===== config.mk =====
export PLATFORM = ihp-sg13g2
export DESIGN_NAME = div_sched
export DESIGN_NICKNAME = d
export VERILOG_FILES = /design/src/rtl/div_pkg.sv /design/src/rtl/div_step.sv /design/src/rtl/div_sched.sv
export SDC_FILE = /design/constraint.sdc
export NUM_CORES = 1
export LEC_CHECK = 0
export BUFFER_PORTS_ARGS = -buffer_cell sg13g2_buf_1
export CAP_MARGIN = 15
export CORE_MARGIN = 22
export CORE_UTILIZATION = 40
export CTS_BUF_LIST = sg13g2_buf_2
export DETAILED_ROUTE_END_ITERATION = 8
export SLEW_MARGIN = 20
export SYNTH_ARGS = -nofsm -noshare
export SYNTH_HDL_FRONTEND = slang
export SYNTH_HIERARCHICAL = 1
export SYNTH_SLANG_ARGS = --single-unit

===== constraint.sdc =====
create_clock -name clk -period 8.21 [get_ports clk]
set_input_delay 0.4105 -clock clk [delete_from_list [all_inputs] [get_ports clk]]
set_output_delay 0.4105 -clock clk [all_outputs]
set_load 0.02 [all_outputs]

===== src/rtl/div_pkg.sv =====
// -----------------------------------------------------------------------------
// div_pkg
// Shared definitions for the div_sched shared-divider block.
//   state_t      : FSM state encoding (IDLE, CALC, DONE)
//   K_DEFAULT    : default divisor/remainder width
//   iter_count() : number of restoring iterations for a given K (dividend width)
// -----------------------------------------------------------------------------
package div_pkg;

    typedef enum logic [1:0] {
        IDLE = 2'd0,
        CALC = 2'd1,
        DONE = 2'd2
    } state_t;

    localparam int K_DEFAULT = 32;

    // One restoring step per dividend bit; the dividend is K+32 bits wide.
    function automatic int iter_count(input int k);
        return k + 32;
    endfunction

endpackage


===== src/rtl/div_step.sv =====
// -----------------------------------------------------------------------------
// div_step
// One combinational restoring-division step.
//   acc      in  K+1  partial remainder before the step
//   x_msb    in  1    next dividend bit (MSB first)
//   d        in  K    divisor
//   acc_next out K+1  partial remainder after the step
//   q_bit    out 1    quotient bit produced by this step
// -----------------------------------------------------------------------------
module div_step
    import div_pkg::*;
#(
    parameter int K = K_DEFAULT
) (
    input  logic [K:0]   acc,
    input  logic         x_msb,
    input  logic [K-1:0] d,
    output logic [K:0]   acc_next,
    output logic         q_bit
);

    // One extra bit so the shifted value never wraps before the compare.
    logic [K+1:0] shifted;
    logic [K+1:0] d_ext;

    always_comb begin
        shifted  = {acc, x_msb};
        d_ext    = {2'b00, d};
        q_bit    = (shifted >= d_ext);
        acc_next = q_bit ? (K+1)'(shifted - d_ext) : shifted[K:0];
    end

endmodule


===== src/rtl/div_sched.sv =====
// -----------------------------------------------------------------------------
// div_sched
// One restoring divider shared by N_REQ requesters under round-robin grant.
//   clk, rst     clock, asynchronous active-high reset
//   req_valid    in  N_REQ          per-requester request
//   req_ready    out N_REQ          grant strobe (one-hot or zero, IDLE only)
//   req_x        in  N_REQ x (K+32) dividends
//   req_d        in  N_REQ x K      divisors
//   rsp_valid    out 1              result held in DONE
//   rsp_ready    in  1              consumer accept
//   rsp_id       out IDW            owner of the result
//   rsp_q        out 32             low 32 quotient bits
//   rsp_r        out K              remainder
//   rsp_dz       out 1              divide-by-zero flag
//   busy         out 1              state != IDLE
//   dbg_state_o  out state_t        current FSM state
//
// Handshakes: a transfer happens on a rising edge where valid & ready are both
// high. req_ready depends combinationally on req_valid but never the reverse;
// rsp_valid/rsp_* are registered and held unchanged until rsp_ready is seen.
// -----------------------------------------------------------------------------
module div_sched
    import div_pkg::*;
#(
    parameter  int K     = K_DEFAULT,
    parameter  int N_REQ = 2,
    localparam int IDW   = (N_REQ > 1) ? $clog2(N_REQ) : 1
) (
    input  logic                      clk,
    input  logic                      rst,
    input  logic [N_REQ-1:0]          req_valid,
    output logic [N_REQ-1:0]          req_ready,
    input  logic [N_REQ-1:0][K+31:0]  req_x,
    input  logic [N_REQ-1:0][K-1:0]   req_d,
    output logic                      rsp_valid,
    input  logic                      rsp_ready,
    output logic [IDW-1:0]            rsp_id,
    output logic [31:0]               rsp_q,
    output logic [K-1:0]              rsp_r,
    output logic                      rsp_dz,
    output logic                      busy,
    output state_t                    dbg_state_o
);

    localparam int ITER = iter_count(K);
    localparam int CW   = $clog2(K + 33);

    state_t           state_q;
    logic [IDW-1:0]   last_grant_q;   // also identifies the in-flight owner
    logic [K+31:0]    x_q;
    logic [K-1:0]     d_q;
    logic [K:0]       acc_q;
    logic [30:0]      quo_q;          // bit 31 of the quotient lives only in quo_d
    logic [CW-1:0]    cnt_q;
    logic [IDW-1:0]   rsp_id_q;
    logic [31:0]      rsp_quo_q;
    logic [K-1:0]     rsp_rem_q;
    logic             rsp_dz_q;

    logic [K:0]       acc_d;
    logic             q_bit;
    logic [31:0]      quo_d;

    logic [N_REQ-1:0] grant_oh;
    logic [IDW-1:0]   grant_idx;
    logic             grant_any;

    div_step #(.K(K)) u_step (
        .acc      (acc_q),
        .x_msb    (x_q[K+31]),
        .d        (d_q),
        .acc_next (acc_d),
        .q_bit    (q_bit)
    );

    // Higher quotient bits fall off the top; only the low 32 are kept.
    assign quo_d = {quo_q, q_bit};

    // Round-robin search starting one past the last grant.
    always_comb begin
        int             idx;
        logic [IDW-1:0] idx_sel;
        grant_oh  = '0;
        grant_idx = '0;
        grant_any = 1'b0;
        idx       = 0;
        idx_sel   = '0;
        if (state_q == IDLE) begin
            for (int i = 0; i < N_REQ; i++) begin
                idx = int'(last_grant_q) + 1 + i;
                if (idx >= N_REQ) idx = idx - N_REQ;
                idx_sel = IDW'(idx);
                if (!grant_any && req_valid[idx_sel]) begin
                    grant_any = 1'b1;
                    grant_idx = idx_sel;
                end
            end
            if (grant_any) grant_oh[grant_idx] = 1'b1;
        end
    end

    always_ff @(posedge clk or posedge rst) begin
        if (rst) begin
            state_q      <= IDLE;
            last_grant_q <= IDW'(N_REQ - 1);
            x_q          <= '0;
            d_q          <= '0;
            acc_q        <= '0;
            quo_q        <= '0;
            cnt_q        <= '0;
            rsp_id_q     <= '0;
            rsp_quo_q    <= '0;
            rsp_rem_q    <= '0;
            rsp_dz_q     <= 1'b0;
        end else begin
            case (state_q)
                IDLE: begin
                    if (grant_any) begin
                        last_grant_q <= grant_idx;
                        x_q          <= req_x[grant_idx];
                        d_q          <= req_d[grant_idx];
                        acc_q        <= '0;
                        quo_q        <= '0;
                        cnt_q        <= '0;
                        if (req_d[grant_idx] == '0) begin
                            // Zero divisor: answer immediately, no iterations.
                            state_q   <= DONE;
                            rsp_id_q  <= grant_idx;
                            rsp_quo_q <= '1;
                            rsp_rem_q <= req_x[grant_idx][K-1:0];
                            rsp_dz_q  <= 1'b1;
                        end else begin
                            state_q <= CALC;
                        end
                    end
                end
                CALC: begin
                    x_q   <= x_q << 1;
                    acc_q <= acc_d;
                    quo_q <= quo_d[30:0];
                    cnt_q <= cnt_q + 1'b1;
                    if (cnt_q == CW'(ITER - 1)) begin
                        state_q   <= DONE;
                        rsp_id_q  <= last_grant_q;
                        rsp_quo_q <= quo_d;
                        rsp_rem_q <= acc_d[K-1:0];
                        rsp_dz_q  <= 1'b0;
                    end
                end
                DONE: begin
                    if (rsp_ready) state_q <= IDLE;
                end
                default: state_q <= IDLE;
            endcase
        end
    end

    assign req_ready   = grant_oh;
    assign rsp_valid   = (state_q == DONE);
    assign busy        = (state_q != IDLE);
    assign rsp_id      = rsp_id_q;
    assign rsp_q       = rsp_quo_q;
    assign rsp_r       = rsp_rem_q;
    assign rsp_dz      = rsp_dz_q;
    assign dbg_state_o = state_q;

endmodule


# --- Word level (Yosys, flattened, before mapping) ---
# Cells that the tools add are included.
totals:
  register_bits: 236
  output_inout_bits: 72
  wordCells: 98
classes:
  addsub: 6
  magnitude_cmp: 8
  eq_ne: 7
  muxes: 55
  reduce_logical: 11
ops:
  columns: ["op", "count"]
  rows:
  - ["32-bit two-way mux", 8]
  - ["64-bit two-way mux", 3]
  - ["32-bit one-hot mux with 2 select lines", 2]
  - ["64-bit one-hot mux with 2 select lines", 1]
  - ["33-bit two-way mux", 2]
  - ["33-bit one-hot mux with 2 select lines", 1]
  - ["31-bit one-hot mux with 2 select lines", 1]
  - ["34-bit by 32-bit >= comparator with 1-bit output", 1]
  - ["33-bit by 32-bit subtractor with 33-bit output", 1]
  - ["32-bit zero test", 1]
  - ["31-bit two-way mux", 1]
  - ["1-bit two-way mux", 24]
  - ["7-bit one-hot mux with 2 select lines", 1]
  - ["2-bit two-way mux", 6]
  - ["1-bit by 2-bit less-than comparator with 1-bit output, second input constant", 4]
  - ["7-bit by 1-bit adder with 7-bit output, second input constant", 1]
  - ["7-bit by 6-bit equality test with 1-bit output, second input constant", 1]
  - ["7-bit two-way mux", 1]
  - ["2-bit one-hot mux with 3 select lines", 1]
  - ["2-bit by 1-bit != test with 1-bit output, second input constant", 2]
  - ["2-bit != test, second input constant", 2]
  - ["1-bit one-hot mux with 2 select lines", 2]
  - ["2-bit AND reduction", 2]
  - ["4-bit AND reduction", 1]
  - ["14 further kinds", 17]

# --- Longest topological paths before layout ---
depth:
  depth_word: 19
  ltp_mapped: 15
  ltp_nobuf: 13

# --- By module ---
# Netlist, hierarchy kept.
modules_own_cells:
  columns: ["mod", "instances", "cells_per_inst", "area_each_um2", "seq_area_each_um2"]
  rows:
  - ["div_sched", 1, 1132, 20706.0, 11561.4]
  - ["div_step", 1, 421, 4156.7, 0.0]

# --- Worst setup path before layout ---
# Ideal clock, no wire load.
synth_path:
  path_type: "register to register"
  from: "reg x_q[63]"
  to: "reg rsp_rem_q[31], in the netlist rsp_r[31]"
  t_arrival_ps: 1876
  t_required_ps: 8072
  setup_slack_ps: 6196
  path_stages_with_launch: 16
  n_path_buf: 2
  period_less_slack_ps: 2014
  cell_sequence: "dfrbpq_1 nand2b_1 buf_4 a221oi_1 nor4_1 or4_1 a221oi_1 nand2b_1 and4_1 o21ai_1 buf_4 o21ai_1 nand4_1 xnor2_1 inv_1 a221oi_1"
synth_between:
  elab_chain_len: 4
  elab_cells_between_ends: 5
  cone_classes: "add/sub: 1; order compare: 1; mux: 3"
synth_lines:
  columns: ["item", "line", "source"]
  rows:
  - ["from (decl)", "div_sched.sv:50", "logic [K+31:0] x_q;"]
  - ["from (signal assigned)", "div_sched.sv:120", "x_q <= req_x[grant_idx];"]
  - ["from (signal assigned)", "div_sched.sv:138", "x_q <= x_q << 1;"]
  - ["33-bit by 32-bit subtractor with 33-bit output / 34-bit by 32-bit >= comparator with 1-bit output (equally long branches)", "div_step.sv:30, div_step.sv:29", null]
  - ["33-bit two-way mux *", "div_step.sv:30", "acc_next = q_bit ? (K+1)'(shifted - d_ext) : shifted[K:0];"]
  - ["net acc_d[31]", "div_sched.sv:60", "logic [K:0] acc_d;"]
  - ["32-bit two-way mux *", "div_sched.sv:142", "if (cnt_q == CW'(ITER - 1)) begin"]
  - ["32-bit one-hot mux with 2 select lines *", "div_sched.sv:116", "case (state_q)"]
  - ["to (signal assigned)", "div_sched.sv:130", "rsp_rem_q <= req_x[grant_idx][K-1:0];"]
  - ["to (signal assigned)", "div_sched.sv:146", "rsp_rem_q <= acc_d[K-1:0];"]
  - ["to (decl)", "div_sched.sv:57", "logic [K-1:0] rsp_rem_q;"]
# The timed path passes the listed nets; every way through them passes the cells marked *. The select of a mux whose other input is x is not followed.
# A chain may end at the register's enable or synchronous reset.

# --- Final worst setup path ---
layout_path:
  from: "reg state_q[0], in the netlist dbg_state_o[0]"
  to: "reg rsp_quo_q[13], in the netlist rsp_q[13]"
layout_between:
  elab_chain_len: 7
  elab_cells_between_ends: 13
  cone_classes: "eq/ne: 4; mux: 5; reduce/logical: 4"
layout_lines:
  columns: ["item", "line", "source"]
  rows:
  - ["from (decl)", "div_sched.sv:48", "state_t state_q;"]
  - ["from (signal assigned)", "div_sched.sv:104", "state_q <= IDLE;"]
  - ["from (signal assigned)", "div_sched.sv:127", "state_q <= DONE;"]
  - ["from (signal assigned)", "div_sched.sv:133", "state_q <= CALC;"]
  - ["2-bit zero test", "div_sched.sv:88, div_sched.sv:116", null]
  - ["1-bit two-way mux", "div_sched.sv:88", "if (state_q == IDLE) begin"]
  - ["32-bit two-way mux (implied by the code) (2 in a row)", "div_sched.sv:125", "if (req_d[grant_idx] == '0) begin"]
  - ["32-bit zero test", "div_sched.sv:125", null]
  - ["2-bit by 1-bit != test with 1-bit output (no source line)", null, null]
  - ["4-bit AND reduction (no source line)", null, null]
  - ["to (signal assigned)", "div_sched.sv:145", "rsp_quo_q <= quo_d;"]
  - ["to (decl)", "div_sched.sv:56", "logic [31:0] rsp_quo_q;"]
# Parallel ways exist; a longest one is shown, timed or not. The select of a mux whose other input is x is not followed.

==> out/qor_table.md <==
| Stage | Item | This run |
|:---|:---|:---|
| pwr | Cell Pwr Density | 171 nW/um^2 |
| grt | Pin count of the biggest net entering global routing | 9 |
| synthesis | Synth warn | 4 |
| grt | Number of antenna violations at the first check in global routing | 1 |
| sta | Summed negative setup slack over all endpoints | 0 ps |
| worst hold path | Min-Delay Path Class | in2reg |
| synthesis | Netlist cell types | 33 |
| synthesis | Synthesized area divided by synthesized cell count | 16.0 sq um |
| grt | Wire length of the first global-routing pass | 93900 microns |
| sta | Headroom to the max-slew limit | 0.830 |
| floorplanning | Horizontal extent of the die | 293 microns |
| cts | CTS Hold Bufs | 0 |
| critical path | Endpoint required time on the critical path | 8540 ps |
| sta | Achievable clock frequency | 0.346 GHz |
| sta | Worst Skew | 27.7 ps |
| detailed routing | Routed via count divided by cell count | 6.60 |
| sta | Final critical-path required period | 2890 ps |
| critical path | Kind of end point of the critical path | flop |
| synthesis | Post-Syn Area | 24900 sq um |
| cts | Clock tree from TritonCTS | built |
| sta | Final Setup Violations | 0 |
| detailed routing | Number of DRC markers in iteration 0 | 786 |
| grt | Global route overflow | 0 |
| cts | Clock network latency to the later pin of the worst-skew pair | 460 ps |
| synthesis | Mapped Nets | 1750 |
| critical path | Type of origin of the critical path | flop |
| sta | Post-route clock period utilization | 0.352 |
| synthesis | Sequential-to-total area share from yosys stat | 0.465 |
| cells and area | Relative area change from synthesis to final layout | 12.2% |
| pwr | Max rail drop VDD | 0.00301 V |
| cts | H-tree Lvls | 3 |
| detailed routing | Iteration count of the initial detailed-routing pass | 5 |
| sta | Final Max Slew Viols | 0 |
| floorplanning | Area of the die | 86100 sq um |
| cts | Buffers inserted during post-CTS setup optimization | 0 |
| detailed routing | Number of nets still failing antenna checks after routing | 0 |
| pwr | Static Leak | 2190 nW |
| critical path | Arrival time worst endpoint | 3220 ps |
| cts | Post_cts resized | 0 |
| synthesis | Most frequent cells after synthesis | sg13g2_dfrbpq_1 (236), sg13g2_a22oi_1 (194), sg13g2_inv_1 (170) |
| synthesis | Number of instances in the synthesized netlist | 1553 |
| cts | Max Buffers Root-to-Sink | 3 |
| run | # Max-Cap Violations | 0 |
| placement | Detail Placement HPWL | 50400 microns |
| sta | RSZ-0062 raised after global routing | false |
| cells and area | Net count, final | 2150 |
| synthesis | Largest cells by area after synthesis | sg13g2_dfrbpq_1 (47%), sg13g2_a22oi_1 (8.5%), sg13g2_mux2_1 (7.2%), sg13g2_inv_1 (3.7%), sg13g2_o21ai_1 (3.7%) |
| synthesis | Portion of synthesized cell area occupied by the leading cell type | 0.465 |
| critical path | Highest fanout seen on the critical path | 8 |
| critical path | FF-to-FF setup slack | 5320 ps |
| detailed routing | Total wirelength of the detailed-routed design | 62200 microns |
| outcome | Run status | completed |
| synthesis | FF+latch count, synth | 236 |
| synthesis | Commonest register cell after synthesis | sg13g2_dfrbpq_1 |
| sta | Worst slew pin tran | 426 ps |
| floorplanning | Number of placed I/O pins | 269 |
| cts | Num CTS Buffers | 65 |
| sta | Pins over their fanout limit | 0 |
| detailed routing | Routed wire per std cell | 31.3 microns |
| floorplanning | Tapcells | 0 |
| synthesis | Post-synthesis cell type with the largest combined area | sg13g2_dfrbpq_1 |
| detailed routing | Via count | 13128 |
| floorplanning | Core footprint | 61200 sq um |
| placement | Number of input and output port buffers inserted | 268 |
| cts | Count of clock tree sinks | 236 |
| floorplanning | Die height | 293 microns |
| cells and area | Proportion of layout cells with a drive suffix above 1 | 0.0372 |
| cts | Root Driver | sg13g2_buf_2 |
| cells and area | Number of diodes | 0 |
| cts | Post-CTS clock slew at the launch and capture registers of the worst setup and hold paths | 60 ps |
| sta | Final hold slack | 187 ps |
| grt | GRT Overall Usage | 0.0931 |
| floorplanning | Rows | 65 |
| synthesis | Leading cell type by number of instances after synthesis | sg13g2_dfrbpq_1 |
| detailed routing | Residual DRC count | 0 |
| placement | Global placer's final weighted congestion | 0.597 |
| floorplanning | Effective utilization at floorplan | 0.406 |
| critical path | Crit Path Class | reg2reg |
| sta | Hold violation count in the final report | 0 |
| grt | Number of global-route vias before repair | 13555 |
[critical path, stage by stage, from the launching register on]
cell and delay [ps]:
sg13g2_dfrbpq_1 220, sg13g2_nor2_2 130, sg13g2_nand3_1 130, sg13g2_buf_1 220, sg13g2_buf_1 210, sg13g2_inv_4 110
sg13g2_nand4_1 260, sg13g2_a221oi_1 410, sg13g2_buf_1 250, sg13g2_buf_1 170, sg13g2_buf_1 140, sg13g2_buf_1 180
sg13g2_buf_1 180, sg13g2_nor3_1 70, sg13g2_a21oi_1 90
[per-stage QoR]
| step | power, W | std cells | area [sq um] | util | setup WS [ps] |
|---|---|---|---|---|---|
| floorplan | 0.00375 | 1553 | 24900 | - | 3600 |
| global placement | 0.00426 | 1886 | 27100 | 0.443 | 5180 |
| detailed placement | 0.00429 | 1886 | 27100 | 0.443 | 5130 |
| CTS | 0.00475 | 1989 | 27900 | 0.456 | 5300 |
| global route | 0.00505 | 1989 | 27900 | 0.456 | 5050 |
| finish | 0.00477 | 1989 | 27900 | 0.456 | 5320 |
[cell type report]
| type | count | area [sq um] |
|---|---|---|
| Clock buffer | 65 | 590 |
| Clock inverter | 38 | 223 |
| Inverter | 171 | 936 |
| Multi-Input combinational cell | 1026 | 11300 |
| Fill cell | 3717 | 33300 |
| Timing Repair Buffer | 453 | 3290 |
| Sequential cell | 236 | 11600 |
[power by group]
part / internal (W) / switching, W
Sequential: 0.00220 / 0.000285
Clock: 0.000171 / 0.000301
Combinational: 0.000728 / 0.00108
[routing by layer]
layer / track usage / up-vias / wire length [microns]
Metal2: 0.222 / 6229 / 30900
Metal4: 0.00176 / 2 / 2060
Metal1: - / 6559 / -
Metal3: 0.156 / 338 / 29200
Metal5: 0 / - / 21
[final timing paths]
| check | start | endpoint | cells past startpoint |
|---|---|---|---|
| min | rsp_ready | dbg_state_o[1] | 3 |
| min in group asynchronous | rst | rsp_id | 2 |
| max in group asynchronous | rst | acc_q[10] | 8 |
| min reg2reg | quo_q[10] | rsp_q[11] | 2 |
| max | dbg_state_o[0] | rsp_q[13] | 14 |
| max reg2reg | dbg_state_o[0] | rsp_q[13] | 14 |
[cells in the final DEF (no fill, tap or decap), types with 3 or more instances in the layout]
cell and instances:
sg13g2_nand4_1 15, sg13g2_or4_1 3, sg13g2_a21oi_1 87, sg13g2_mux2_1 98
sg13g2_nand2b_1 36, sg13g2_a22oi_1 194, sg13g2_and2_1 38, sg13g2_o21ai_1 101
sg13g2_and4_1 4, sg13g2_inv_1 205, sg13g2_nand2_1 63, sg13g2_nor4_1 33
sg13g2_xor2_1 8, sg13g2_a221oi_1 46, sg13g2_xnor2_1 54, sg13g2_a21o_1 45
sg13g2_nor2b_1 28, sg13g2_buf_2 65, sg13g2_buf_1 453, sg13g2_and3_1 5
sg13g2_inv_4 4, sg13g2_nor3_1 83, sg13g2_dfrbpq_1 236, sg13g2_nor2_1 42
sg13g2_nand3_1 20, sg13g2_or3_1 4, sg13g2_or2_1 13
[sequential cells by signal (all words and copies together), names as in the netlist]
name	count
d_q	32
acc_q	33
cnt_q	7
rsp_id	1
rsp_q	32
last_grant_q	1
rsp_r	32
dbg_state_o	2
x_q	64
rsp_dz	1
quo_q	31
[cell families (layout without fill, tap and decap cells)]
kind of cell,after synthesis,after routing,share of synthesized area
and+or+nand+nor,393,393,0.144
DFF,236,236,0.465
muxes,98,98,0.0715
xor gates and xnor gates,62,62,0.0362
buffers and inverters,291,727,0.0806
AOI/OAI and AO/OA,473,473,0.203
Power figures use the tool's default switching activity.
